### config.mk
export PLATFORM = ihp-sg13g2
export DESIGN_NAME = thread_fetch_scheduler
export DESIGN_NICKNAME = d
export VERILOG_FILES = /design/src/rtl/rx32_thread_pkg.sv /design/src/rtl/rr_arbiter.sv /design/src/rtl/thread_fetch_scheduler.sv
export SDC_FILE = /design/constraint.sdc
export NUM_CORES = 1
export LEC_CHECK = 0
export ABC_AREA = 1
export BUFFER_PORTS_ARGS = -buffer_cell sg13g2_buf_2
export CORE_MARGIN = 17
export CORE_UTILIZATION = 45
export DETAILED_ROUTE_END_ITERATION = 6
export HOLD_SLACK_MARGIN = 0.1
export SLEW_MARGIN = 20
export SYNTH_ARGS = -nofsm -noshare
export SYNTH_HDL_FRONTEND = slang
export SYNTH_SLANG_ARGS = --single-unit
### constraint.sdc
create_clock -name clk -period 6.3 [get_ports clk]
set_clock_uncertainty 0.05 [all_clocks]
set_input_delay 0.945 -clock clk [delete_from_list [all_inputs] [get_ports clk]]
set_output_delay 0.945 -clock clk [all_outputs]
set_load 0.01 [all_outputs]
### src/rtl/rx32_thread_pkg.sv
// Shared types and constants for the five-thread instruction fetch scheduler.
// Each thread owns a 100-word window of the 512-word instruction memory.
package rx32_thread_pkg;
  localparam int NUM_THREADS = 5;
  localparam int SLOT_DEPTH  = 100;
  localparam int ADDR_W      = 9;

  typedef logic [2:0]        tid_t;
  typedef logic [6:0]        pc_off_t;
  typedef logic [ADDR_W-1:0] addr_t;

  localparam addr_t THREAD_BASE [NUM_THREADS] = '{9'd0, 9'd100, 9'd200, 9'd300, 9'd400};

  function automatic logic in_range(tid_t t, pc_off_t p, logic chk_pc);
    return (int'(t) < NUM_THREADS) && (!chk_pc || int'(p) < SLOT_DEPTH);
  endfunction

  function automatic pc_off_t pc_inc(pc_off_t p);
    return (p == pc_off_t'(SLOT_DEPTH-1)) ? '0 : p + 7'd1;
  endfunction

  function automatic addr_t base_addr(tid_t t);
    addr_t b;
    b = '0;
    for (int i = 0; i < NUM_THREADS; i++)
      if (t == tid_t'(i)) b = THREAD_BASE[i];
    return b;
  endfunction
endpackage

### src/rtl/rr_arbiter.sv
// Five-way round-robin pick: first eligible thread strictly after ptr,
// wrapping so that ptr itself is considered last.
module rr_arbiter
  import rx32_thread_pkg::*;
(
  input  logic [NUM_THREADS-1:0] elig,
  input  logic [2:0]             ptr,
  output logic [NUM_THREADS-1:0] gnt_oh,
  output logic [2:0]             gnt_id,
  output logic                   gnt_vld
);
  always_comb begin : arb
    int idx;
    idx     = 0;
    gnt_oh  = '0;
    gnt_id  = '0;
    gnt_vld = 1'b0;
    for (int i = 1; i <= NUM_THREADS; i++) begin
      idx = (int'(ptr) + i) % NUM_THREADS;
      if (!gnt_vld && elig[idx]) begin
        gnt_vld     = 1'b1;
        gnt_id      = tid_t'(idx);
        gnt_oh[idx] = 1'b1;
      end
    end
  end
endmodule

### src/rtl/thread_fetch_scheduler.sv
// Round-robin instruction fetch scheduler for five hardware threads; presents
// one registered fetch beat per cycle with a valid/ready handshake.
module thread_fetch_scheduler
  import rx32_thread_pkg::*;
(
  input  logic                   clk,
  input  logic                   rst_n,
  input  logic                   start_valid,
  input  logic [2:0]             start_tid,
  input  logic [6:0]             start_pc,
  input  logic                   halt_valid,
  input  logic [2:0]             halt_tid,
  input  logic                   redirect_valid,
  input  logic [2:0]             redirect_tid,
  input  logic [6:0]             redirect_pc,
  input  logic [NUM_THREADS-1:0] thread_stall,
  input  logic                   fetch_ready,
  output logic                   fetch_valid,
  output logic [2:0]             fetch_tid,
  output logic [6:0]             fetch_pc,
  output logic [ADDR_W-1:0]      imem_a,
  output logic [NUM_THREADS-1:0] active,
  output logic                   cmd_err
);
  logic [NUM_THREADS-1:0]      active_q, active_d;
  logic [NUM_THREADS-1:0][6:0] pc_q, pc_d;
  tid_t                        rr_ptr_q, rr_ptr_d;
  logic                        fetch_valid_q, fetch_valid_d;
  tid_t                        fetch_tid_q, fetch_tid_d;
  pc_off_t                     fetch_pc_q, fetch_pc_d;
  logic                        cmd_err_q, cmd_err_d;

  logic                   start_ok, halt_ok, redir_ok;
  logic [NUM_THREADS-1:0] start_hit, halt_hit, redir_hit, pc_reload, fetch_oh;
  logic [NUM_THREADS-1:0] elig, gnt_oh;
  tid_t                   gnt_id;
  logic                   gnt_vld, flush, load;
  pc_off_t                gnt_pc;

  always_comb begin
    start_ok  = start_valid    && in_range(start_tid, start_pc, 1'b1);
    halt_ok   = halt_valid     && in_range(halt_tid, '0, 1'b0);
    redir_ok  = redirect_valid && in_range(redirect_tid, redirect_pc, 1'b1);
    cmd_err_d = (start_valid && !start_ok) || (halt_valid && !halt_ok) ||
                (redirect_valid && !redir_ok);
    start_hit = '0;
    halt_hit  = '0;
    redir_hit = '0;
    fetch_oh  = '0;
    for (int t = 0; t < NUM_THREADS; t++) begin
      start_hit[t] = start_ok && (start_tid == tid_t'(t));
      halt_hit[t]  = halt_ok  && (halt_tid == tid_t'(t));
      redir_hit[t] = redir_ok && (redirect_tid == tid_t'(t));
      fetch_oh[t]  = (fetch_tid_q == tid_t'(t));
    end
    // A start on an already running thread behaves as a redirect.
    pc_reload = (redir_hit | start_hit) & active_q;
    elig      = active_q & ~thread_stall & ~(start_hit | halt_hit | redir_hit);
    flush     = fetch_valid_q && !fetch_ready && |(fetch_oh & (halt_hit | pc_reload));
    load      = !fetch_valid_q || fetch_ready || flush;
  end

  rr_arbiter u_arb (
    .elig    (elig),
    .ptr     (rr_ptr_q),
    .gnt_oh  (gnt_oh),
    .gnt_id  (gnt_id),
    .gnt_vld (gnt_vld)
  );

  always_comb begin
    gnt_pc   = '0;
    active_d = active_q;
    pc_d     = pc_q;
    for (int t = 0; t < NUM_THREADS; t++) begin
      if (gnt_oh[t]) gnt_pc = gnt_pc | pc_q[t];
      if (halt_hit[t])
        active_d[t] = 1'b0;
      else if (redir_hit[t] && active_q[t])
        pc_d[t] = redirect_pc;
      else if (start_hit[t]) begin
        active_d[t] = 1'b1;
        pc_d[t]     = start_pc;
      end else if (load && gnt_oh[t])
        pc_d[t] = pc_inc(pc_q[t]);
    end
  end

  always_comb begin
    fetch_valid_d = fetch_valid_q;
    fetch_tid_d   = fetch_tid_q;
    fetch_pc_d    = fetch_pc_q;
    rr_ptr_d      = rr_ptr_q;
    if (load) begin
      fetch_valid_d = gnt_vld;
      if (gnt_vld) begin
        fetch_tid_d = gnt_id;
        fetch_pc_d  = gnt_pc;
        rr_ptr_d    = gnt_id;
      end
    end
  end

  always_ff @(posedge clk or negedge rst_n) begin
    if (!rst_n) begin
      active_q      <= '0;
      pc_q          <= '0;
      rr_ptr_q      <= tid_t'(NUM_THREADS-1);
      fetch_valid_q <= 1'b0;
      fetch_tid_q   <= '0;
      fetch_pc_q    <= '0;
      cmd_err_q     <= 1'b0;
    end else begin
      active_q      <= active_d;
      pc_q          <= pc_d;
      rr_ptr_q      <= rr_ptr_d;
      fetch_valid_q <= fetch_valid_d;
      fetch_tid_q   <= fetch_tid_d;
      fetch_pc_q    <= fetch_pc_d;
      cmd_err_q     <= cmd_err_d;
    end
  end

  assign fetch_valid = fetch_valid_q;
  assign fetch_tid   = fetch_tid_q;
  assign fetch_pc    = fetch_pc_q;
  assign imem_a      = base_addr(fetch_tid_q) + addr_t'(fetch_pc_q);
  assign active      = active_q;
  assign cmd_err     = cmd_err_q;
endmodule

### ihp-sg13g2_excerpts/config.mk
# From ihp-sg13g2/config.mk (excerpt)
# A value set with ?= is a default, which the design's own settings replace.
export DONT_USE_CELLS += \
sg13g2_lgcp_1 \
sg13g2_sighold \
sg13g2_slgcp_1 \
sg13g2_dfrbp_2
export MIN_ROUTING_LAYER    ?= Metal2
export MAX_ROUTING_LAYER    ?= Metal5
### ihp-sg13g2_excerpts/tech.lef
# From ihp-sg13g2/lef/sg13g2_tech.lef (excerpt)
LAYER Metal2
  TYPE ROUTING ;
  DIRECTION VERTICAL ;
  PITCH 0.48 ;
  WIDTH 0.20 ;
END Metal2
LAYER Metal3
  TYPE ROUTING ;
  DIRECTION HORIZONTAL ;
  PITCH 0.42 ;
  WIDTH 0.20 ;
END Metal3
LAYER Metal4
  TYPE ROUTING ;
  DIRECTION VERTICAL ;
  PITCH 0.48 ;
  WIDTH 0.20 ;
END Metal4
LAYER Metal5
  TYPE ROUTING ;
  DIRECTION HORIZONTAL ;
  PITCH 0.42 ;
  WIDTH 0.20 ;
END Metal5
# From ihp-sg13g2/lef/sg13g2_stdcell.lef (excerpt)
SITE CoreSite
  CLASS CORE ;
  SIZE 0.48 BY 3.78 ;
END CoreSite
### ihp-sg13g2_excerpts/setRC.tcl
# From ihp-sg13g2/setRC.tcl (excerpt)
# kohm/um and pF/um, for estimates until the routed wires are extracted.
set_layer_rc -layer Metal2 -resistance 2.53519E-03 -capacitance 1.69121E-04
set_layer_rc -layer Metal3 -resistance 1.54329E-03 -capacitance 1.82832E-04
set_layer_rc -layer Metal4 -resistance 6.31424E-04 -capacitance 1.66454E-04
set_layer_rc -layer Metal5 -resistance 6.84051E-04 -capacitance 8.57431E-05
set_wire_rc -signal -resistance 2.07259E-03 -capacitance 1.73072E-04
set_wire_rc -clock -resistance 2.48603E-03 -capacitance 1.44812E-04
### ihp-sg13g2_excerpts/cells.lib
/* An excerpt, not the whole library; the values are those that the flow read. It holds, for a
   selection of cell families, the type with the most instances after synthesis of the first run.
   Some cells of the worst setup path after synthesis of the first run are included. Some of that
   path's arcs have their delay table, with only the index points near the path's slews and loads.
   The other tables are samples, cut to their first index points. Everything else is left out. */
/* ihp-sg13g2/lib/sg13g2_stdcell_typ_1p20V_25C.lib */
library (sg13g2_stdcell_typ_1p20V_25C) {
  delay_model : table_lookup;
  capacitive_load_unit (1,pf);
  leakage_power_unit : "1pW";
  time_unit : "1ns";
  voltage_unit : "1V";
  nom_temperature : 25;
  nom_voltage : 1.2;
  operating_conditions (sg13g2_stdcell_typ_1p20V_25C) {
    process : 1;
    temperature : 25;
    voltage : 1.2;
  }
  lu_table_template (TIMING_DELAY_7x7ds1) {
    variable_1 : input_net_transition;
    variable_2 : total_output_net_capacitance;
  }
  power_lut_template (passive_POWER_7x1ds1) {
    variable_1 : input_transition_time;
  }
  cell (sg13g2_buf_8) {
    area : 23.5872;
    pin (X) {
      direction : "output";
      function : "A";
      max_capacitance : 2.4;
      timing () {
        related_pin : "A";
        timing_sense : positive_unate;
        timing_type : combinational;
        cell_rise (TIMING_DELAY_7x7ds1) {
          index_1 ("0.0186, 0.0966");
          index_2 ("0.001, 0.1872");
          values ( \
            "0.0558704, 0.128711", \
            "0.0936785, 0.167695" \
          );
        }
      }
    }
    pin (A) {
      direction : "input";
      capacitance : 0.00856578;
      rise_capacitance : 0.00870885;
      fall_capacitance : 0.00842272;
    }
  }
  cell (sg13g2_dfrbpq_1) {
    area : 48.9888;
    cell_leakage_power : 510.516;
    pin (Q) {
      direction : "output";
      function : "IQ";
      max_capacitance : 0.3;
    }
    pin (CLK) {
      direction : "input";
      capacitance : 0.00276968;
      rise_capacitance : 0.00296935;
      fall_capacitance : 0.00253673;
      internal_power () {
        rise_power (passive_POWER_7x1ds1) {
          index_1 ("0.0186, 0.0966");
          values ( \
            "0.0110468, 0.0106605" \
          );
        }
      }
    }
    pin (D) {
      direction : "input";
      capacitance : 0.00141962;
      rise_capacitance : 0.00140953;
      fall_capacitance : 0.00142972;
    }
    pin (RESET_B) {
      direction : "input";
      capacitance : 0.00508666;
      rise_capacitance : 0.00509659;
      fall_capacitance : 0.00507838;
    }
    ff (IQ,IQN) {
      clear : "RESET_B'";
      clocked_on : "CLK";
      next_state : "D";
    }
  }
  cell (sg13g2_inv_1) {
    area : 5.4432;
    cell_leakage_power : 63.0032;
    pin (Y) {
      direction : "output";
      function : "!(A)";
      max_capacitance : 0.3;
    }
    pin (A) {
      direction : "input";
      capacitance : 0.00286745;
      rise_capacitance : 0.0029192;
      fall_capacitance : 0.00281571;
    }
  }
  cell (sg13g2_nand2_1) {
    area : 7.2576;
    cell_leakage_power : 81.2456;
    pin (Y) {
      direction : "output";
      function : "!(A*B)";
      max_capacitance : 0.3;
    }
    pin (A) {
      direction : "input";
      capacitance : 0.00288593;
      rise_capacitance : 0.00292764;
      fall_capacitance : 0.00284422;
    }
    pin (B) {
      direction : "input";
      capacitance : 0.00297812;
      rise_capacitance : 0.00309603;
      fall_capacitance : 0.0028602;
    }
  }
  cell (sg13g2_nand3_1) {
    area : 9.072;
    pin (Y) {
      direction : "output";
      function : "!(A*B*C)";
      max_capacitance : 0.3;
      timing () {
        related_pin : "A";
        timing_sense : negative_unate;
        timing_type : combinational;
        cell_rise (TIMING_DELAY_7x7ds1) {
          index_1 ("0.0186, 0.0966");
          index_2 ("0.001, 0.0234");
          values ( \
            "0.0256186, 0.0893872", \
            "0.0492942, 0.132368" \
          );
        }
      }
    }
    pin (A) {
      direction : "input";
      capacitance : 0.00287977;
      rise_capacitance : 0.00291574;
      fall_capacitance : 0.0028438;
    }
    pin (B) {
      direction : "input";
      capacitance : 0.00300949;
      rise_capacitance : 0.00311491;
      fall_capacitance : 0.00290407;
    }
    pin (C) {
      direction : "input";
      capacitance : 0.00297917;
      rise_capacitance : 0.00310025;
      fall_capacitance : 0.00285809;
    }
  }
  cell (sg13g2_nor2_1) {
    area : 7.2576;
    cell_leakage_power : 82.9235;
    pin (Y) {
      direction : "output";
      function : "!(A+B)";
      max_capacitance : 0.3;
    }
    pin (A) {
      direction : "input";
      capacitance : 0.00304068;
      rise_capacitance : 0.00301218;
      fall_capacitance : 0.00306918;
    }
    pin (B) {
      direction : "input";
      capacitance : 0.00291906;
      rise_capacitance : 0.00299277;
      fall_capacitance : 0.00284534;
    }
  }
  cell (sg13g2_nor2_2) {
    area : 10.8864;
    pin (Y) {
      direction : "output";
      function : "!(A+B)";
      max_capacitance : 0.3;
      timing () {
        related_pin : "B";
        timing_sense : negative_unate;
        timing_type : combinational;
        cell_rise (TIMING_DELAY_7x7ds1) {
          index_1 ("0.0186, 0.0966");
          index_2 ("0.001, 0.0234, 0.039");
          values ( \
            "0.0310609, 0.0993172, 0.144975", \
            "0.0515849, 0.133242, 0.179925" \
          );
        }
      }
    }
    pin (A) {
      direction : "input";
      capacitance : 0.00580332;
      rise_capacitance : 0.0057576;
      fall_capacitance : 0.00584904;
    }
    pin (B) {
      direction : "input";
      capacitance : 0.00560432;
      rise_capacitance : 0.00575112;
      fall_capacitance : 0.00545751;
    }
  }
  cell (sg13g2_o21ai_1) {
    area : 9.072;
    pin (Y) {
      direction : "output";
      function : "!((A1+A2)*B1)";
      max_capacitance : 0.3;
      timing () {
        related_pin : "A1";
        timing_sense : negative_unate;
        timing_type : combinational;
        cell_rise (TIMING_DELAY_7x7ds1) {
          index_1 ("0.0186, 0.0966");
          index_2 ("0.001, 0.0234");
          values ( \
            "0.0668415, 0.223627", \
            "0.0953483, 0.256032" \
          );
        }
      }
    }
    pin (A1) {
      direction : "input";
      capacitance : 0.00337155;
      rise_capacitance : 0.00346418;
      fall_capacitance : 0.00327892;
    }
    pin (A2) {
      direction : "input";
      capacitance : 0.0033406;
      rise_capacitance : 0.00352754;
      fall_capacitance : 0.00315366;
    }
    pin (B1) {
      direction : "input";
      capacitance : 0.00320963;
      rise_capacitance : 0.00329962;
      fall_capacitance : 0.00311964;
    }
  }
}
# Yosys cells after proc, flatten, opt, wreduce, memory -nomap -nowiden
# Index checks and enable logic that the tools add are counted.
dict set report word_totals {
  regBits 55
  n_memories 0
  ram_bits 0
  latch_bits 0
  wordCells 262
  rom_bits 0
  input_bits 34
}
dict set report op_classes {
  div 5
  order_cmp 15
  muxes 84
  n_shift 0
  n_bitwise 23
  mul 0
  n_reduce_logical 83
  add_sub_neg 11
  n_eq_ne 26
}
# operator count
set ops {}
lappend ops {{two-way mux 7 bit} 26}
lappend ops {{>= comparator 32 x 1 -> 1 bit (second input constant)} 5}
lappend ops {{< comparator 32 x 5 -> 1 bit (second input constant)} 5}
lappend ops {{modulo 32 x 4 -> 32 bit (second input constant)} 5}
lappend ops {{logical AND 1 bit} 44}
lappend ops {{bitwise OR 5 bit} 8}
lappend ops {{adder 7 x 1 -> 7 bit (second input constant)} 5}
lappend ops {{equality test 7 bit (second input constant)} 5}
lappend ops {{two-way mux 1 bit} 35}
lappend ops {{bitwise OR 7 bit} 4}
lappend ops {{two-way mux 5 bit} 5}
lappend ops {{equality test 3 x 2 -> 1 bit (second input constant)} 8}
lappend ops {{AND reduction 2 bit} 11}
lappend ops {{bitwise AND 5 bit} 4}
lappend ops {{two-way mux 9 bit} 2}
lappend ops {{binary-select mux 1 bit (select 3 bit)} 5}
lappend ops {{demux 1 bit (select 3 bit)} 5}
lappend ops {{two-way mux 3 bit} 5}
lappend ops {{nonzero test 3 bit} 5}
lappend ops {{< comparator 7 bit (second input constant)} 2}
lappend ops {{equality test 3 x 1 -> 1 bit (second input constant)} 4}
lappend ops {{equality test 3 bit (second input constant)} 4}
lappend ops {{logical NOT 3 bit} 4}
lappend ops {{!= test 2 bit (second input constant)} 5}
lappend ops {{other kinds (12)} 36}

# Logic depth before layout (Yosys ltp)
# Gate-level depths: netlist of the first run.
dict set report logic_depth {
  word_depth 33
  ltp_mapped 26
  ltp_nobuf 24
}

# By module
# Synthesis of the first run repeated with hierarchy kept, for this count alone.
dict set report hier_totals {
  hier_cells 782
  area_unflattened_um2 8657.6
}
# mod area_each_um2 cells_each n_inst seq_area_each_um2
set modules_own_cells {}
lappend modules_own_cells {thread_fetch_scheduler 7413.3 633 1 2596.4}
lappend modules_own_cells {rr_arbiter 1244.4 149 1 0.0}

# Worst setup path after synthesis of the first run
# OpenSTA, ideal clock, no wires.
dict set report synth_timing {
  path_type {input to register}
  start {in start_pc[4]}
  end {reg pc_q[31] (netlist bit)}
  n_path_buf 2
  stages 25
  path_slack_ns 3.610
  t_required_ns 6.123
  arrival_time_ns 2.513
  path_cell_list {nor2_2 nand2_2 nand2_2 nand2_2 nor2_1 nand2_2 inv_2 nor2_2 nand3_1 nand2_1 nand2_2 nand2_2 nand2_2 nand2_2 nor2_2 buf_8 nand2_2 nor2_2 nand2_1 nand2_2 nand2_2 nand2_1 nand2_2 buf_4 o21ai_1}
}
dict set report synth_via {
  elab_chain_len 27
  elab_cells_between_ends 60
}
# element line_no
set synth_lines {}
lappend synth_lines {{start: declaration} thread_fetch_scheduler.sv:10} ;# input logic [6:0] start_pc,
lappend synth_lines {{< comparator 7 bit *} rx32_thread_pkg.sv:15} ;# return (int'(t) < NUM_THREADS) && (!chk_pc || int'(p) < SLOT_DEPTH);
lappend synth_lines {{logical AND 1 bit *} rx32_thread_pkg.sv:15}
lappend synth_lines {{logical AND 1 bit *} thread_fetch_scheduler.sv:41} ;# start_ok = start_valid && in_range(start_tid, start_pc, 1'b1);
lappend synth_lines {{logical AND 1 bit} thread_fetch_scheduler.sv:51} ;# start_hit[t] = start_ok && (start_tid == tid_t'(t));
lappend synth_lines {{bitwise OR 5 bit (2 in series)} thread_fetch_scheduler.sv:58} ;# elig = active_q & ~thread_stall & ~(start_hit | halt_hit | redir_hit);
lappend synth_lines {{inverter 5 bit} thread_fetch_scheduler.sv:58}
lappend synth_lines {{bitwise AND 5 bit} thread_fetch_scheduler.sv:58}
lappend synth_lines {{binary-select mux 1 bit (select 3 bit)} rr_arbiter.sv:20} ;# if (!gnt_vld && elig[idx]) begin
lappend synth_lines {{(+10 left out)} -}
lappend synth_lines {{logical AND 1 bit} rr_arbiter.sv:20}
lappend synth_lines {{two-way mux 1 bit} rr_arbiter.sv:20}
lappend synth_lines {{logical NOT 1 bit} rr_arbiter.sv:20}
lappend synth_lines {{logical AND 1 bit} rr_arbiter.sv:20}
lappend synth_lines {{two-way mux 5 bit} rr_arbiter.sv:20}
lappend synth_lines {{logical AND 1 bit} thread_fetch_scheduler.sv:84} ;# end else if (load && gnt_oh[t])
lappend synth_lines {{nonzero test 3 bit (no source line)} -}
lappend synth_lines {{AND reduction 2 bit (no source line)} -}
lappend synth_lines {{end signal: assignment} thread_fetch_scheduler.sv:115} ;# pc_q <= pc_d;
lappend synth_lines {{end: declaration} thread_fetch_scheduler.sv:26} ;# logic [NUM_THREADS-1:0][6:0] pc_q, pc_d;
# Every way passes the cells marked *; elsewhere a longest branch is shown, timed or not. The select of a mux whose other input is x is not followed.
# A chain may end at the register's enable or synchronous reset.

# Worst setup path after layout of the first run
dict set report layout_timing {
  start {in start_pc[2]}
  end {reg pc_q[28] (netlist bit)}
}
# Same word-level chain as after synthesis.

# The excerpt's cells in the synthesized netlist of the first run
# cell_type count area_um2
set synth_cells_by_type {}
lappend synth_cells_by_type {nand2_1 202 1466.0}
lappend synth_cells_by_type {nor2_1 103 747.5}
lappend synth_cells_by_type {inv_1 103 560.6}
lappend synth_cells_by_type {nand3_1 89 807.4}
lappend synth_cells_by_type {dfrbpq_1 53 2596.4}
lappend synth_cells_by_type {o21ai_1 35 317.5}
lappend synth_cells_by_type {nor2_2 10 108.9}
lappend synth_cells_by_type {buf_8 1 23.6}
lappend synth_cells_by_type {{types not in the excerpt (24)} 225 2398.3}
lappend synth_cells_by_type {total 821 9026.3}

# Worst setup path after synthesis of the first run, arc by arc
# OpenSTA, ideal clock, no wires.
dict set report synth_launch {
  path_type {input to register}
  input_arrival_ns 0.9450
}
# cell_type pins edge_in_out input_slew_ns fanout load_cap_pF arc_delay_ns
set synth_path_arcs {}
lappend synth_path_arcs {nor2_2 A->Y fall->rise 0.0000 1 0.0057 0.0474}
lappend synth_path_arcs {nand2_2 A->Y rise->fall 0.0392 1 0.0055 0.0437}
lappend synth_path_arcs {nand2_2 A->Y fall->rise 0.0328 5 0.0173 0.0490}
lappend synth_path_arcs {nand2_2 A->Y rise->fall 0.0490 2 0.0082 0.0530}
lappend synth_path_arcs {nor2_1 B->Y fall->rise 0.0420 1 0.0057 0.0708}
lappend synth_path_arcs {nand2_2 A->Y rise->fall 0.0691 4 0.0147 0.0754}
lappend synth_path_arcs {inv_2 A->Y fall->rise 0.0631 3 0.0118 0.0461}
lappend synth_path_arcs {nor2_2 A->Y rise->fall 0.0390 6 0.0173 0.0530}
lappend synth_path_arcs {nand3_1 A->Y fall->rise 0.0410 1 0.0029 0.0384}
lappend synth_path_arcs {nand2_1 A->Y rise->fall 0.0395 1 0.0055 0.0562}
lappend synth_path_arcs {nand2_2 A->Y fall->rise 0.0469 3 0.0124 0.0458}
lappend synth_path_arcs {nand2_2 B->Y rise->fall 0.0439 2 0.0086 0.0586}
lappend synth_path_arcs {nand2_2 A->Y fall->rise 0.0409 1 0.0057 0.0332}
lappend synth_path_arcs {nand2_2 A->Y rise->fall 0.0439 6 0.0199 0.0788}
lappend synth_path_arcs {nor2_2 B->Y fall->rise 0.0733 1 0.0087 0.0722}
lappend synth_path_arcs {buf_8 A->X rise->rise 0.0627 10 0.0323 0.0896}
lappend synth_path_arcs {nand2_2 A->Y rise->fall 0.0314 2 0.0083 0.0478}
lappend synth_path_arcs {nor2_2 B->Y fall->rise 0.0477 7 0.0204 0.1023}
lappend synth_path_arcs {nand2_1 A->Y rise->fall 0.1048 1 0.0055 0.0774}
lappend synth_path_arcs {nand2_2 A->Y fall->rise 0.0583 8 0.0262 0.0730}
lappend synth_path_arcs {nand2_2 A->Y rise->fall 0.0721 3 0.0088 0.0616}
lappend synth_path_arcs {nand2_1 A->Y fall->rise 0.0476 1 0.0057 0.0456}
lappend synth_path_arcs {nand2_2 A->Y rise->fall 0.0472 5 0.0149 0.0683}
lappend synth_path_arcs {buf_4 A->X fall->fall 0.0613 10 0.0304 0.1035}
lappend synth_path_arcs {o21ai_1 A1->Y fall->rise 0.0389 1 0.0014 0.0772}
dict set report synth_capture {
  arrival_time_ns 2.5128
  t_required_ns 6.1232
  path_slack_ns 3.6103
}

==> out/qor.yml, run 1 <==
postCtsSetupRepairBufs: 0
cts_buffers: 9
pin_count: 60
track_usage_pct: 10.50
hold_buffers: 0
drc: 0
start_util_pct: 47.00
seq_area_frac_synth_pct: 28.76
syn_inst: 821
synth_seq_cells: 53
preCtsSetupSlack_ns: 2.938
syn_to_final_growth_pct: 7.940
worst_r2r_path_depth: 19
clk_pin_slew_ns: 0.03
power.density_mw_per_mm2: 224.3
maxSlewViolCount: 0
antenna_left: 0
vias: 5746
antenna_found_initial: 0
drv_fanout: 0
grt_max_degree: 9
power_leakage_nw: 619.8
syn_area_per_cell_um2: 10.99
setup_viol: 0
post-dp-hpwl_mm: 19.80
core_area_mm2: 0.01920
final_core_util_pct: 50.74
overflow: 0
die_h_um: 175.6
cts_max_level: 3
syn_area_mm2: 0.009027
cts-root-buf: "buf_8"
num_rows: 36
synth_nets: 855
clk_latency_ns: 0.18
die_w_um: 175.6
period_needed_ns: 3.275
rsz0062_at_grt: "false"
vias_per_cell: 6.434
tightest_slew_ns: 0.5440
endpoint_kind: "register"
arrival_ns: 3.28
drtIter0Drc: 472
post-route-period-util_pct: 51.98
fin_tns_setup_ns: 0
cts_tree: "built"
min_path_type: "register to register"
worstPathRequired_ns: 6.31
place_congestion: 0.5317
setup_ws_ns: 3.025
antennaDiodeCount: 0
grt_pass1_wl_mm: 37.02
netlist.area_leader.share_pct: 28.76
status: "complete, no violations"
max_freq_mhz: 305.3
crit_type: "primary input to register"
post_drt_wl_per_cell_um: 26.47
first_pass_iters: 5
nFillCells: 1225
dieArea_mm2: 0.03085
synth_largest_area_cell: "dfrbpq_1"
drive_gt1_share_pct: 13.66
clkSinkCount: 53
synth_area_leaders: "dfrbpq_1, nand2_1, nand3_1"
ir_drop_mv: 4.977
portBuffers: 59
max-cap-violations: 0
clockBufferDepth: 2
cp_max_fo: 8
nWellTaps: 0
first_global_vias: 5594
hold_violations: 0
routed_wl_mm: 23.64
min_path_cells: 2
critPathLaunchType: "primary input"
slew-limit-headroom_pct: 78.31
totalPowerFinal_mw: 2.186
nNetsFinal: 926
cts_resized: 0
yosys_warnings: 1
synth_cell_types: 32
cell usage in the layout, fill, tap and decap left out:
master    instances
or2_1             1
nor2_1          103
nand2b_2          1
xnor2_1          19
nand2_2          33
and3_1            1
a221oi_1         14
nor2b_2           3
inv_1           106
nand3b_1          1
inv_4             1
nand2b_1         12
nor3_1           17
nor4_1            3
nand2_1         202
a21oi_1          36
inv_2             4
nand4_1          20
nand3_1          89
nor4_2            1
nor2_2           10
dfrbpq_1         53
nor3_2            1
a21o_1            1
buf_1            19
a22oi_1           9
buf_2            59
nor2b_1          28
o21ai_1          35
buf_8             9
xor2_1            2
cell usage after synthesis (all sizes together):
master	count
a21o	1
a21oi	36
a221oi	14
a22oi	9
and3	1
buf	18
dfrbpq	53
inv	108
nand2	235
nand2b	13
nand3	89
nand3b	1
nand4	20
nor2	113
nor2b	31
nor3	18
nor4	4
o21ai	35
or2	1
xnor2	19
xor2	2
routing by layer:
metal / global-route usage [%] / share of wire (%) / up-vias / wire [um]
Metal4: 0.6434 / 7.0 / 4 / 1666
Metal1: - / - / 2833 / -
Metal3: 18.01 / 49 / 259 / 11600
Metal5: 0 / 0.080 / - / 19
Metal2: 24.02 / 44 / 2650 / 10360
critical path, cell delays in order:
cell     delay (ns)
buf_2          0.10
nor2_2         0.06
nand2_2        0.05
nand2_2        0.06
nand4_1        0.29
nand2_1        0.17
nor2_2         0.10
nand3_1        0.05
nand2_1        0.06
o21ai_1        0.17
nor2_1         0.09
nor2b_1        0.13
nand2_2        0.09
nor2_2         0.14
nand2_1        0.10
nand2_2        0.09
nand2_2        0.10
nand2_1        0.06
nand2_2        0.11
buf_1          0.18
nor2_1         0.08
a21oi_1        0.04
logic make-up after synthesis:
kind of cell	Yosys count	share of synthesized area, %
AO/OA/AOI/OAI	95	10.61
flip-flops	53	28.76
buffers and inverters	126	8.704
XOR/XNOR	21	3.377
AND/OR/NAND/NOR	526	48.54
state kept, by name, summed over array words and instances (netlist names):
register     cells
active           5
rr_ptr_q         3
pc_q            35
cmd_err          1
fetch_pc         7
fetch_valid      1
fetch_tid        1
where the power goes:
| part | total, mW | internal [mW] | switching, mW |
|---|---|---|---|
| sequential | 0.748 | 0.662 | 0.0864 |
| clock | 0.194 | 0.107 | 0.0866 |
| combinational | 1.24 | 0.437 | 0.807 |
through the flow:
stage | cell area [um2] | instances | hold WS, ns
floorplan | 9027 | 821 | 0.2158
CTS | 9743 | 893 | 0.2469
finish | 9743 | 893 | 0.2453
global placement | 9515 | 881 | 0.2366
global route | 9743 | 893 | 0.2724
detailed placement | 9515 | 881 | 0.2379
area by class of cell:
type	instances	area, um2	share of cell area (%)
multi-input combinational	642	5645	57.93
timing repair buffer	78	673.1	6.909
sequential	53	2596	26.65
inverter	108	600.6	6.164
clock buffer	9	212.3	2.179
clock inverter	3	16.33	0.1676
worst paths after layout:
path	end	start	slack (ns)
worst max-delay path	pc_q[28]	start_pc[2]	3.02
worst min-delay path	pc_q[25]	pc_q[25]	0.25
worst max register to register	pc_q[28]	rr_ptr_q[0]	3.71
worst min register to register	pc_q[25]	pc_q[25]	0.25
max in group asynchronous	pc_q[28]	rst_n	4.41
min in group asynchronous	pc_q[7]	rst_n	0.93
(Power assumes the default switching activity.)
==> inputs of run 2 (changes only) <==
Settings changed: ABC_AREA 1 to 0.
Clock period 6.3 ns to 3.35 ns, I/O delays scaled along.
==> run 2 against run 1 <==
Global-route usage is 0.53 points higher. Routed wire length grew 12%. Final cell count shrank 5.2%. Critical path depth is 7 lower. Sequential power rose by 99%. Critical path type unchanged. Critical endpoint is now pc_q[4]. Largest cell class unchanged. Highest routed layer unchanged.
==> out/qor.yml, run 2 <==
status: "complete, no violations"
place_congestion: 0.5757  # +8.3%
synth_largest_area_cell: "dfrbpq_1"
syn_to_final_growth_pct: 6.989
top_usage_layer: "Metal2"
place_area_mm2: 0.009965  # +4.7%
post_drt_wl_per_cell_um: 31.15  # +18%
portBuffers: 59  # unchanged
crit_type: "primary input to register"
drc: 0  # unchanged
antenna_left: 0  # unchanged
nNetsFinal: 880  # -5.0%
worstPathRequired_ns: 3.34  # -2.97 ns
routed_wl_mm: 26.38  # +12%
period_needed_ns: 3.095
max-cap-violations: 0  # unchanged
grt_pass1_wl_mm: 40.38  # +9.1%
critPathLaunchType: "primary input"
clk_latency_ns: 0.18  # about the same
syn_area_mm2: 0.009527  # +5.5%
overflow: 0  # unchanged
drv_fanout: 0  # unchanged
grt_use_metal3_pct: 18.32  # +0.30 points
crit_start: "start_pc[4]"
largest_register_ffs: 35  # unchanged
max_freq_mhz: 323.1
vias_per_cell: 7.274  # +13%
die_h_um: 179.5  # +2.2%
nWellTaps: 0  # unchanged
setup_viol: 0  # unchanged
cts_buffers: 9  # unchanged
post-dp-hpwl_mm: 21.47  # +8.4%
synth_area_leaders: "dfrbpq_1, o21ai_1, a21oi_1"
netlist.area_leader.share_pct: 27.26  # -1.5 points
post-route-period-util_pct: 92.38
die_w_um: 179.5  # +2.2%
core_area_mm2: 0.02027  # +5.6%
preCtsSetupSlack_ns: 0.1672  # -2.771 ns
cp_max_fo: 8  # unchanged
min_path_type: "register to register"
drive_gt1_share_pct: 9.563  # -4.1 points
cts_max_level: 3  # unchanged
num_rows: 37  # +2.8%
slew-limit-headroom_pct: 78.33  # about the same
vias: 6161  # +7.2%
mostFrequentLayoutCells: "o21ai_1, nand2_1, nor2_1"
synth_seq_cells: 53  # unchanged
grt_use_metal2_pct: 25.92  # +1.9 points
syn_inst: 783  # -4.6%
largest_register: "pc_q"
endpoint_kind: "register"
critPathMaxStageDelay_ns: 0.29  # about the same
metal4_usage_pct: 0.7293  # +0.086 points
ir_drop_mv: 4.705  # -5.5%
syn_area_per_cell_um2: 12.17  # +11%
first_pass_iters: 5  # unchanged
start_util_pct: 46.99  # about the same
hold_violations: 0  # unchanged
power_leakage_nw: 661.7  # +6.8%
postCtsSetupRepairBufs: 0  # unchanged
setup_ws_ns: 0.2552  # -2.770 ns
design_area_mm2: 0.01019  # +4.6%
drtIter0Drc: 603  # +28%
fin_tns_setup_ns: 0  # unchanged
synth_common_cells: "o21ai_1, nand2_1, nor2_1, a21oi_1, dfrbpq_1"
grt_max_degree: 9  # unchanged
clockBufferDepth: 2  # unchanged
clkSinkCount: 53  # unchanged
first_global_vias: 5944  # +6.3%
final_core_util_pct: 50.28  # -0.46 points
track_usage_pct: 11.02  # +0.53 points
seq_area_frac_synth_pct: 27.26  # -1.5 points
rsz0062_at_grt: "false"
cpMostUsedCell: "buf_1"
antenna_found_initial: 0  # unchanged
arrival_ns: 3.09  # -0.19 ns
yosysMostFrequentCell: "o21ai_1"
r2r_start: "active[1]"
rrSetupSlack_ns: 0.58  # -3.13 ns
synth_ff_type: "dfrbpq_1"
pin_count: 60  # unchanged
clk_pin_slew_ns: 0.03  # about the same
totalPowerFinal_mw: 4.065  # +86%
worstHoldStart: "fetch_pc[0]"
power.density_mw_per_mm2: 398.8  # +78%
cts-root-buf: "buf_8"
antennaDiodeCount: 0  # unchanged
hold_buffers: 0  # unchanged
cp_slowest_cell: "nand3_1"
maxSlewViolCount: 0  # unchanged
tightest_slew_ns: 0.5435  # -0.0004978 ns
yosys_warnings: 1  # unchanged
final_common_cell: "o21ai_1"
worstPathCellList: "buf_2, or3_2, a21oi_2, buf_1, a221oi_1, a22oi_1, nand3_1, buf_1, a221oi_1, o21ai_1, a21oi_1, o21ai_1, buf_1, nor2_1, a21oi_1"
dieArea_mm2: 0.03222  # +4.5%
synth_cell_types: 34  # +6.3%
synth_nets: 817  # -4.4%
cts_tree: "built"
cts_resized: 0  # unchanged
[run 2: final cells by class]
cell class,instances,area [um2]
timing repair buffer,122,999.7
inverter,40,217.7
clock buffer,9,212.3
fill,1273,10080
sequential,53,2596
clock inverter,3,16.33
multi-input combinational,620,6151
[run 2: critical path: cells and delay by family]
family          cells  cell delay, ns
simple gates        3            0.57
buf+inv             4            0.60
compound gates      8            1.42
[run 2: per-layer routing]
| metal | share of wire, % | vias up | routed length (um) |
|---|---|---|---|
| Metal1 | - | 2932 | - |
| Metal2 | 45 | 2909 | 11980 |
| Metal3 | 48 | 314 | 12600 |
| Metal4 | 6.7 | 6 | 1776 |
| Metal5 | 0.10 | - | 27 |
[run 2: metrics by stage]
stage	cells	hold WS [ns]
finish	847	0.2728
global route	847	0.2924
CTS	847	0.2773
detailed placement	835	0.2671
global placement	835	0.2634
floorplan	783	0.2305
[run 2: final timing paths]
path | end | cells after the start
setup / recovery | pc_q[4] | 15
hold / removal | fetch_pc[0] | 2
setup reg to reg | pc_q[4] | 13
hold reg to reg | fetch_pc[0] | 2
max in group asynchronous | fetch_pc[0] | 4
min in group asynchronous | pc_q[33] | 1
[run 2: cells by family after synthesis]
family / synth area share [%]
and+or+nand+nor: 30.84
AOI/OAI and AO/OA: 26.40
buffers and inverters: 8.190
DFF: 27.26
xor gates and xnor gates: 3.505
muxes: 3.809
[run 2: power by group]
part           switching (mW)  internal, mW
clock                   0.168         0.201
combinational            1.33         0.879
sequential              0.243          1.25
